[config.mk]
export PLATFORM = asap7
export DESIGN_NAME = stream_rr_arbiter
export DESIGN_NICKNAME = d
export VERILOG_FILES = /design/src/rtl/stream_rr_arbiter.sv
export SDC_FILE = /design/constraint.sdc
export NUM_CORES = 1
export LEC_CHECK = 0
export BUFFER_PORTS_ARGS = -buffer_cell BUFx2_ASAP7_75t_R
export CAP_MARGIN = 10
export CELL_PAD_IN_SITES_DETAIL_PLACEMENT = 1
export CELL_PAD_IN_SITES_GLOBAL_PLACEMENT = 2
export CORE_MARGIN = 2.5
export CORE_UTILIZATION = 34
export CORNER = WC
export DETAILED_ROUTE_END_ITERATION = 10
export PLACE_DENSITY = 0.85
export SETUP_SLACK_MARGIN = 15.0
export SYNTH_ARGS = -nofsm -noshare
export SYNTH_HDL_FRONTEND = slang
export SYNTH_SLANG_ARGS = --single-unit
[constraint.sdc]
# times in ps, capacitances in fF
create_clock -name clk -period 595 [get_ports clk]
set_input_delay 119 -clock clk [delete_from_list [all_inputs] [get_ports clk]]
set_output_delay 119 -clock clk [all_outputs]
set_load 0.5 [all_outputs]
[src/rtl/stream_rr_arbiter.sv]
// stream_rr_arbiter: round-robin arbiter that locks a grant to one owner until it signals release
module stream_rr_arbiter #(
    parameter int N  = 4,
    parameter int LN = $clog2(N)
) (
    input  logic          clk,
    input  logic          rst,
    input  logic [N-1:0]  req_in,
    input  logic          release_in,
    output logic [N-1:0]  grant_out,
    output logic [LN-1:0] grant_index_out,
    output logic          grant_valid_out
);
    typedef enum logic {IDLE, BUSY} state_t;
    state_t        r_state;
    logic [LN-1:0] r_ptr;
    logic [N-1:0]  r_grant;
    logic [LN-1:0] r_index;
    logic          r_valid;
    logic [LN-1:0] w_lo_idx;
    logic [LN-1:0] w_hi_idx;
    logic          w_hi_any;
    logic [LN-1:0] w_win;
    // Lowest requester overall and lowest requester strictly above the last winner
    always_comb begin
        w_lo_idx = '0;
        w_hi_idx = '0;
        w_hi_any = 1'b0;
        for (int i = N - 1; i >= 0; i--) begin
            if (req_in[i]) begin
                w_lo_idx = LN'(i);
                if (LN'(i) > r_ptr) begin
                    w_hi_idx = LN'(i);
                    w_hi_any = 1'b1;
                end
            end
        end
    end
    assign w_win = w_hi_any ? w_hi_idx : w_lo_idx;
    // Arbitrate only from IDLE with release low, so a held release can never free a fresh grant
    always_ff @(posedge clk or posedge rst) begin
        if (rst) begin
            r_state <= IDLE;
            r_ptr   <= LN'(N - 1);
            r_grant <= '0;
            r_index <= '0;
            r_valid <= 1'b0;
        end else if (r_state == IDLE) begin
            if (|req_in && !release_in) begin
                r_state <= BUSY;
                r_ptr   <= w_win;
                r_grant <= N'(1) << w_win;
                r_index <= w_win;
                r_valid <= 1'b1;
            end
        end else if (release_in) begin
            r_state <= IDLE;
            r_grant <= '0;
            r_index <= '0;
            r_valid <= 1'b0;
        end
    end
    assign grant_out       = r_grant;
    assign grant_index_out = r_index;
    assign grant_valid_out = r_valid;
endmodule

==> results of run 1 <==
metrics by stage:
| stage | utilization | std cells | power [mW] | setup slack [ps] |
|---|---|---|---|---|
| 2_1_floorplan | - | 69 | 0.0292 | 224 |
| 3_3_place_gp | 0.472 | 114 | 0.0329 | 191 |
| 3_5_place_dp | 0.472 | 114 | 0.0331 | 186 |
| 4_1_cts | 0.489 | 118 | 0.0470 | 251 |
| 5_1_grt | 0.489 | 118 | 0.0484 | 245 |
| 6_report | 0.489 | 118 | 0.0464 | 250 |
worst max-delay path: cells and delay by family:
kind / cells / cell delay [ps]
AOI/OAI and AO/OA: 1 / 35
buffers and inverters: 1 / 34
and+or+nand+nor: 3 / 184
placed cells by master, fill, tap and decap left out:
cell type and n:
AND2x2 1, AND3x1 6, AO21x1 4, AO221x1 1
AO22x1 1, AO31x2 2, AO32x1 3, AOI211x1 1
AOI221x1 1, BUFx2 16, BUFx8 1, DFFASRHQNx1 10
INVx1 15, NAND2x1 3, NAND3x2 1, OA21x2 4
OR2x4 2, OR3x1 1, OR4x1 1, TIEHIx1 10
layer usage:
| layer | global-route usage | vias up |
|---|---|---|
| M5 | 0.0185 | 0 |
| M4 | 0.0150 | 12 |
| M1 | - | 239 |
| M2 | 0.0444 | 342 |
| M6 | 0 | 0 |
| M3 | 0.0365 | 31 |
| M7 | 0 | - |
kinds of logic (layout without fill, tap and decap cells):
logic type,count (synthesis),in the layout
flops,10,10
other cells,1,10
simple gates,15,15
compound gates,17,17
buf+inv,17,32
sequential cells by signal, summed over array words and instances (netlist names):
name             flops
grant_index_out      2
grant_out            4
grant_valid_out      1
r_state              1
r_ptr                2
worst max-delay path by stage:
stage,start,endpoint,slack (ps),depth (start not counted)
finish,req_in[3],grant_out[0],250,5
global route,req_in[3],grant_out[1],245,5
CTS,req_in[3],grant_out[1],251,5
detailed placement,req_in[3],grant_out[1],186,5
global placement,req_in[3],grant_out[0],191,5
floorplan,req_in[0],grant_out[2],224,5
power by group through the flow:
stage               clock, mW  combinational, mW  sequential, mW
floorplan                   0             0.0117          0.0175
global placement            0             0.0151          0.0178
detailed placement          0             0.0153          0.0178
CTS                    0.0141             0.0154          0.0174
global route           0.0147             0.0161          0.0176
finish                 0.0139             0.0151          0.0174
cell usage after synthesis:
cell type | count | share of area
AND2x2 | 1 | 0.010
AND3x1 | 6 | 0.062
AO21x1 | 4 | 0.041
AO221x1 | 1 | 0.017
AO22x1 | 1 | 0.015
AO31x2 | 2 | 0.055
AO32x1 | 3 | 0.041
AOI211x1 | 1 | 0.021
AOI221x1 | 1 | 0.024
BUFx3 | 2 | 0.021
DFFASRHQNx1 | 10 | 0.45
INVx1 | 15 | 0.077
NAND2x1 | 3 | 0.031
NAND3x2 | 1 | 0.034
OA21x2 | 4 | 0.048
OR2x4 | 2 | 0.027
OR3x1 | 1 | 0.010
OR4x1 | 1 | 0.012
TIEHIx1 | 1 | 0.0052
layout make-up:
type | count | area, µm²
fillers | 167 | 11.5
inverters | 15 | 0.656
flip-flops and latches | 10 | 3.79
well taps | 34 | 0.991
tie cells | 10 | 0.437
repair buffers | 13 | 0.948
clock buffers | 4 | 0.394
multi-input cells | 32 | 3.82
==> flow_summary_export.csv, run 1 <==
group,metric,value,unit
outcome,run_status,"finished clean",
drt,via_count,624,
timing,max_freq,2900,MHz
power,p_per_area,4210,nW/µm²
floorplanning,die_area,99.9,µm²
clocking,cts_buffers,3,
worst_setup_path,start_kind,"primary input",
power,p_comb_frac,0.325,
power,pwr-share-clk,0.300,
power,leakage,89.2,nW
synth,synth_comb_area_leader,"compound AO/OA/AOI/OAI gates",
worst_setup_path,cp.required,624,ps
global_route,overflow,0,
synth,yosys.area_share.adder,0,
power,ir_drop,1.54,mV
floorplanning,io_pins,14,
worst_setup_path,cpMaxStageDelayCell,"OR4x1",
global_route,grtUsageTotal,0.0229,
clocking,post-cts-setup-buffer-count,0,
floorplanning,dieHeight,10.0,µm
clocking,cts_hold_buf,0,
synth,yosys_warnings,1,
worst_setup_path,crit-reg2reg-launch,"r_ptr[1]",
clocking,clkSinkCount,10,
drt,top_layer_used,"M5",
timing,report.final.setup_viol,0,
worst_setup_path,cp_max_fo,10,
worst_setup_path,reg2reg_slack,259,ps
timing,final.setup.tns,0,ps
worst_setup_path,critPathMaxStageDelay,79,ps
clocking,clk_latency,58,ps
synth,synth_compound_area_frac,0.263,
timing,relSlewSlack,0.566,
synth,postSynthCellCount,60,
clocking,cts_resized,0,
worst_setup_path,endpoint_kind,"flip-flop",
drt,wl_m4,16,µm
synth,avgSynthCellArea,0.141,µm²
worst_setup_path,crit_type,"in2reg",
timing,hold_viol_final,0,
worst_setup_path,cp.arrival,374,ps
cells_and_area,finalInstanceArea,11.0,µm²
floorplanning,design.core.area,22.6,µm²
floorplanning,die_x,10.0,µm
clocking,cts-root-buf,"BUFx2",
drt,post_drt_wl_per_cell,1.51,µm
drt,postRouteAntennaNets,0,
timing,skew,4.02,ps
drt,via_per_inst,5.29,
drt,wl_m2,67,µm
floorplanning,start_util,0.376,
drt,m3_length,75,µm
power,sw_frac_of_total,0.317,
synth,yosysUniqueCellTypes,19,
clocking,cts_max_level,1,
worst_setup_path,crit_path_cell_trace,"BUFx2 > OR4x1 > NAND3x2 > AND3x1 > AO31x2",
clocking,clk_pin_slew,32,ps
clocking,cts.path.max_buffers,2,
drt,drtIter0Drc,6,
synth,ys_ff_latch,10,
worst_setup_path,rr_worst_depth,4,
global_route,grt_pass1_vias,579,
worst_setup_path,r2r_end,"grant_out[3]",
job,drv_cap,0,
timing,period_share,0.580,
power,power.share.sequential,0.375,
global_route,grt_max_degree,11,
cells_and_area,nets,92,
cells_and_area,drive_gt1_frac,0.321,
timing,drv_slew,0,
cells_and_area,synthToLayoutAreaGrowth,30.1,%
min_path,min_path_type,"in2async",
timing,fin_hold_ws,87.1,ps
power,internal_power,0.0316,mW
cells_and_area,antenna_cells,0,
drt,first_pass_iters,2,
synth,synth_area,8.49,µm²
synth,synth_xor_xnor_area_share,0,
synth,ys_seq_area_frac,0.447,
timing,rsz0062_at_grt,"no",
power,p_sw,0.0147,mW
floorplanning,num_rows,17,
placed_design,place_congestion,0.459,
placed_design,io_buffers,13,
clocking,cts_tree,"done",
timing,worst_pin_slew,139,ps
placed_design,place_hpwl,151,µm
placed_design,placed_area,10.6,µm²
drt,routed_wl,178,µm
timing,fin_crit,345,ps
global_route,grt_pass1_wl,283,µm
drt,drc,0,
synth,synth-simple-area-share,0.187,
Power figures use the tool's default switching activity.
==> run 2: changes to the inputs <==
- clock period: 595 -> 360 ps (I/O delays scaled with it)
==> flow_summary_export.csv, run 2 (same netlist as run 1, synthesis figures left out) <==
group,metric,value,unit
outcome,run_status,"finished clean",
worst_setup_path,endpoint_kind,"flip-flop",
global_route,m2_usage,0.0503,
global_route,grtUsageTotal,0.0244,
clocking,clk_latency,58,ps
timing,hold_viol_final,0,
placed_design,place_congestion,0.450,
power,leakage,92.6,nW
clocking,cts_tree,"done",
cells_and_area,nets,95,
timing,period_share,0.905,
clocking,cts_max_level,1,
drt,drtIter0Drc,5,
global_route,grt_pass1_wl,303,µm
clocking,cts.path.max_buffers,2,
timing,worst_pin_slew,145,ps
worst_setup_path,cp.required,390,ps
clocking,cts-root-buf,"BUFx2",
floorplanning,dieHeight,10.0,µm
clocking,cts_buffers,3,
floorplanning,design.core.area,22.6,µm²
worst_setup_path,cp_max_fo,5,
cells_and_area,final_cell_mix,"BUFx2 (19), INVx1 (14), DFFASRHQNx1 (10), TIEHIx1 (10), AND3x1 (6)",
power,p_per_area,6930,nW/µm²
drt,first_pass_iters,2,
drt,postRouteAntennaNets,0,
cells_and_area,n_fill_cell,163,
cells_and_area,final_common_cell,"BUFx2",
worst_setup_path,cpLargestDelayFamily,"compound AO/OA/AOI/OAI gates",
global_route,grt_max_degree,11,
global_route,use_m3,0.0423,
timing,max_freq,3070,MHz
worst_setup_path,cp.arrival,356,ps
drt,via_count,636,
worst_setup_path,cp_num_buf_inv,1,
min_path,min_path_type,"in2async",
worst_setup_path,cpMaxStageDelayCell,"DFFASRHQNx1",
cells_and_area,synthToLayoutAreaGrowth,32.8,%
drt,drc,0,
cells_and_area,fin_util,0.500,
cells_and_area,largest_reg_flops,4,
power,ir_drop,2.15,mV
timing,report.final.setup_viol,0,
power,power,0.0781,mW
job,drv_cap,0,
cells_and_area,antenna_cells,0,
timing,final.setup.tns,0,ps
floorplanning,start_util,0.376,
clocking,clkSinkCount,10,
drt,via_per_inst,5.26,
timing,rsz0062_at_grt,"no",
cells_and_area,drive_gt1_frac,0.356,
clocking,cts_hold_buf,0,
floorplanning,die_area,99.9,µm²
floorplanning,num_rows,17,
worst_setup_path,crit_path_cell_trace,"INVx2 > AO22x1 > AO221x1 > AO32x1",
timing,fin_crit,326,ps
floorplanning,io_pins,14,
floorplanning,die_x,10.0,µm
global_route,use_m4,0.0162,
timing,relSlewSlack,0.548,
clocking,clk_pin_slew,31,ps
global_route,grt_pass1_vias,613,
worst_setup_path,critPathMaxStageDelay,114,ps
global_route,overflow,0,
placed_design,place_hpwl,157,µm
timing,drv_slew,0,
worst_setup_path,crit_type,"reg2reg",
worst_setup_path,reg2reg_slack,34,ps
placed_design,io_buffers,13,
global_route,grt_busiest_layer,"M2",
drt,routed_wl,187,µm
worst_setup_path,start_kind,"flip-flop",
drt,post_drt_wl_per_cell,1.55,µm
timing,skew,3.11,ps
-- run 2: changes by cell type in the layout (fill, tap and decap cells not counted), sizes merged --
cell / delta
BUF: +3
-- run 2: layout make-up --
type | count | area [µm²] | share of cell area
tie | 10 | 0.437 | 0.0388
multi-input combinational | 32 | 3.82 | 0.339
timing repair buffer | 16 | 1.17 | 0.103
clock buffer | 4 | 0.394 | 0.0349
inverter | 15 | 0.671 | 0.0595
tap | 34 | 0.991 | 0.0880
sequential | 10 | 3.79 | 0.336
-- run 2: through the flow --
stage	hold WS (ps)	setup WS [ps]	instance area, µm²	cells
detailed placement	108	3.50	10.8	116
global route	43.9	24.9	11.3	121
CTS	42.2	22.3	11.2	120
global placement	106	8.43	10.8	116
floorplan	78.4	29.3	8.88	69
finish	43.0	34.1	11.3	121
-- run 2: final timing paths --
kind,from,endpoint,cells after the start
worst max-delay path,r_ptr[1],grant_out[3],4
min in group clk,release_in,r_state,3
max in group asynchronous,rst,r_ptr[1],2
worst max register to register,r_ptr[1],grant_out[3],4
worst min register to register,grant_valid_out,grant_valid_out,2
worst min-delay path,rst,grant_out[0],2
-- run 2: repair_timing --
item	4_1_cts	5_1_grt
setup endpoints to repair	0	1
setup buffers	0	1
resized for setup	0	1
-- run 2: report_power, final --
part,internal (mW),switching (mW),leakage [nW]
Combinational,0.0136,0.0132,64.4
Clock,0.0139,0.00881,6.13
Sequential,0.0259,0.00262,22.0
Total,0.0534,0.0246,92.6
-- run 2: layer usage --
metal  wire (µm)  part of all wire
M3            86              0.46
M5             8             0.043
M7             0                 0
M6             0                 0
M2            76              0.41
M4            16             0.086
==> run 3: changes to the inputs <==
- CORE_UTILIZATION: 34 -> 31
- PLACE_DENSITY: 0.85 -> 0.82
- clock period: 360 -> 270 ps (I/O delays scaled with it)
==> flow_summary_export.csv, run 3 (same netlist as run 1, synthesis figures left out) <==
group,metric,value,unit
drt,wl_m4,18,µm
timing,report.final.setup_viol,8,
timing,drv_slew,0,
cells_and_area,largest_reg_flops,4,
global_route,grt_pass1_vias,707,
drt,post_drt_wl_per_cell,1.36,µm
clocking,cts_max_level,1,
timing,period_share,1.17,
drt,via_per_inst,4.80,
cells_and_area,drive_gt1_frac,0.500,
global_route,overflow,0,
worst_setup_path,cp.depth,4,
worst_setup_path,crit-reg2reg-launch,"r_ptr[1]",
placed_design,dp_cells,130,
timing,max_freq,3160,MHz
drt,postRouteAntennaNets,0,
power,leakage,120,nW
worst_setup_path,cp.required,301,ps
drt,drtIter0Drc,11,
worst_setup_path,reg2reg_slack,-46,ps
worst_setup_path,cpLargestDelayFamily,"flip-flops",
clocking,clkSinkCount,10,
timing,final.setup.tns,-295,ps
worst_setup_path,crit_path_cell_trace,"BUFx3 > OR3x1 > AOI211x1 > OR2x4",
floorplanning,design.core.area,25.2,µm²
outcome,violations,"setup timing",
cells_and_area,final_cell_mix,"BUFx2 (32), INVx1 (14), DFFASRHQNx1 (10), TIEHIx1 (10), BUFx3 (7)",
worst_setup_path,critPathLaunch,"r_ptr[1]",
timing,rsz0062_at_grt,"yes",
worst_setup_path,endpoint_kind,"flip-flop",
worst_setup_path,crit_type,"reg2reg",
floorplanning,die_area,105,µm²
clocking,cts_tree,"done",
drt,m3_length,88,µm
timing,hold_viol_final,0,
cells_and_area,instances_no_fill,142,
clocking,cts-root-buf,"BUFx2",
worst_setup_path,cpMaxStageDelayCell,"DFFASRHQNx1",
min_path,min_path_type,"in2async",
cells_and_area,synthToLayoutAreaGrowth,50.9,%
global_route,grt_max_degree,9,
floorplanning,dieHeight,10.2,µm
timing,setup_slack,-46.4,ps
power,p_per_area,7990,nW/µm²
drt,wl_m2,74,µm
drt,routed_wl,193,µm
clocking,cts_hold_buf,0,
worst_setup_path,r2r_end,"grant_index_out[1]",
floorplanning,num_rows,18,
timing,skew,4.03,ps
worst_setup_path,cp_num_buf_inv,1,
timing,worst_pin_slew,76.3,ps
worst_setup_path,cp.arrival,347,ps
worst_setup_path,critPathMaxStageDelay,109,ps
floorplanning,die_x,10.2,µm
cells_and_area,antenna_cells,0,
worst_setup_path,cp_max_fo,4,
power,power,0.102,mW
clocking,cts_buffers,3,
placed_design,io_buffers,13,
worst_setup_path,crit_end,"grant_index_out[1]",
floorplanning,io_pins,14,
drt,drc,0,
clocking,clk_pin_slew,26,ps
cells_and_area,nets,115,
drt,first_pass_iters,2,
outcome,run_status,"complete, but fails checks",
clocking,cts.path.max_buffers,2,
global_route,grtUsageTotal,0.0247,
drt,via_count,681,
floorplanning,start_util,0.337,
clocking,clk_latency,57,ps
cells_and_area,fin_util,0.508,
placed_design,place_hpwl,163,µm
global_route,grt_pass1_wl,313,µm
power,ir_drop,3.46,mV
cells_and_area,final_common_cell,"BUFx2",
worst_setup_path,rr_worst_depth,4,
timing,fin_crit,316,ps
worst_setup_path,start_kind,"flip-flop",
job,drv_cap,0,
placed_design,place_congestion,0.446,
timing,relSlewSlack,0.761,
-- run 3: cell types whose count changed in the layout (fill, tap and decap cells not counted) --
cell	change
AO22x2	+1
BUFx2	+13
AND3x2	+1
BUFx8	-1
NAND2x2	+1
AND3x1	-1
BUFx3	+7
NAND2x1	-1
AO22x1	-1
-- run 3: layer usage --
layer,part of all wire,GRT usage,vias to the layer above
M4,0.093,0.00911,7
M7,0,0,-
M6,0,0,0
M2,0.38,0.0495,359
M5,0.062,0.0204,0
M3,0.46,0.0433,31
M1,-,-,284
-- run 3: how the worst min path moves through the flow --
stage                               to  start  depth (start not counted)
detailed placement            r_ptr[1]    rst                          2
floorplan           grant_index_out[0]    rst                          1
CTS                           r_ptr[1]    rst                          2
finish                        r_ptr[0]    rst                          2
global placement              r_ptr[0]    rst                          2
global route                  r_ptr[0]    rst                          2
-- run 3: cell type report --
cell class                 instances  area [µm²]
tie                               10       0.437
sequential                        10        3.79
clock buffer                       3       0.219
inverter                          15       0.671
tap                               36        1.05
multi-input combinational         32        3.91
fill                             194        12.4
timing repair buffer              36        2.73
-- run 3: report_power, final --
| group | internal [mW] | switching (mW) | leakage, nW | total [mW] |
|---|---|---|---|---|
| Clock | 0.00886 | 0.0100 | 2.83 | 0.0189 |
| Combinational | 0.0256 | 0.0197 | 95.3 | 0.0455 |
| Sequential | 0.0346 | 0.00337 | 22.0 | 0.0380 |
| Total | 0.0691 | 0.0332 | 120 | 0.102 |
-- run 3: through the flow --
step                setup slack [ps]  instance area [µm²]  hold slack, ps
finish                         -46.4                 12.8           0.713
floorplan                      -55.0                 8.91            60.4
detailed placement             -49.7                 11.8            65.3
CTS                            -49.6                 12.3            1.59
global placement               -47.0                 11.8            64.4
global route                   -58.6                 12.8           0.930
-- run 3: timing repair --
item | CTS | global route
setup endpoints to repair | 12 | 16
pin swaps | 7 | 3
gates resized for setup | 1 | 6
setup buffers | 4 | 5
gates cloned | 0 | 0
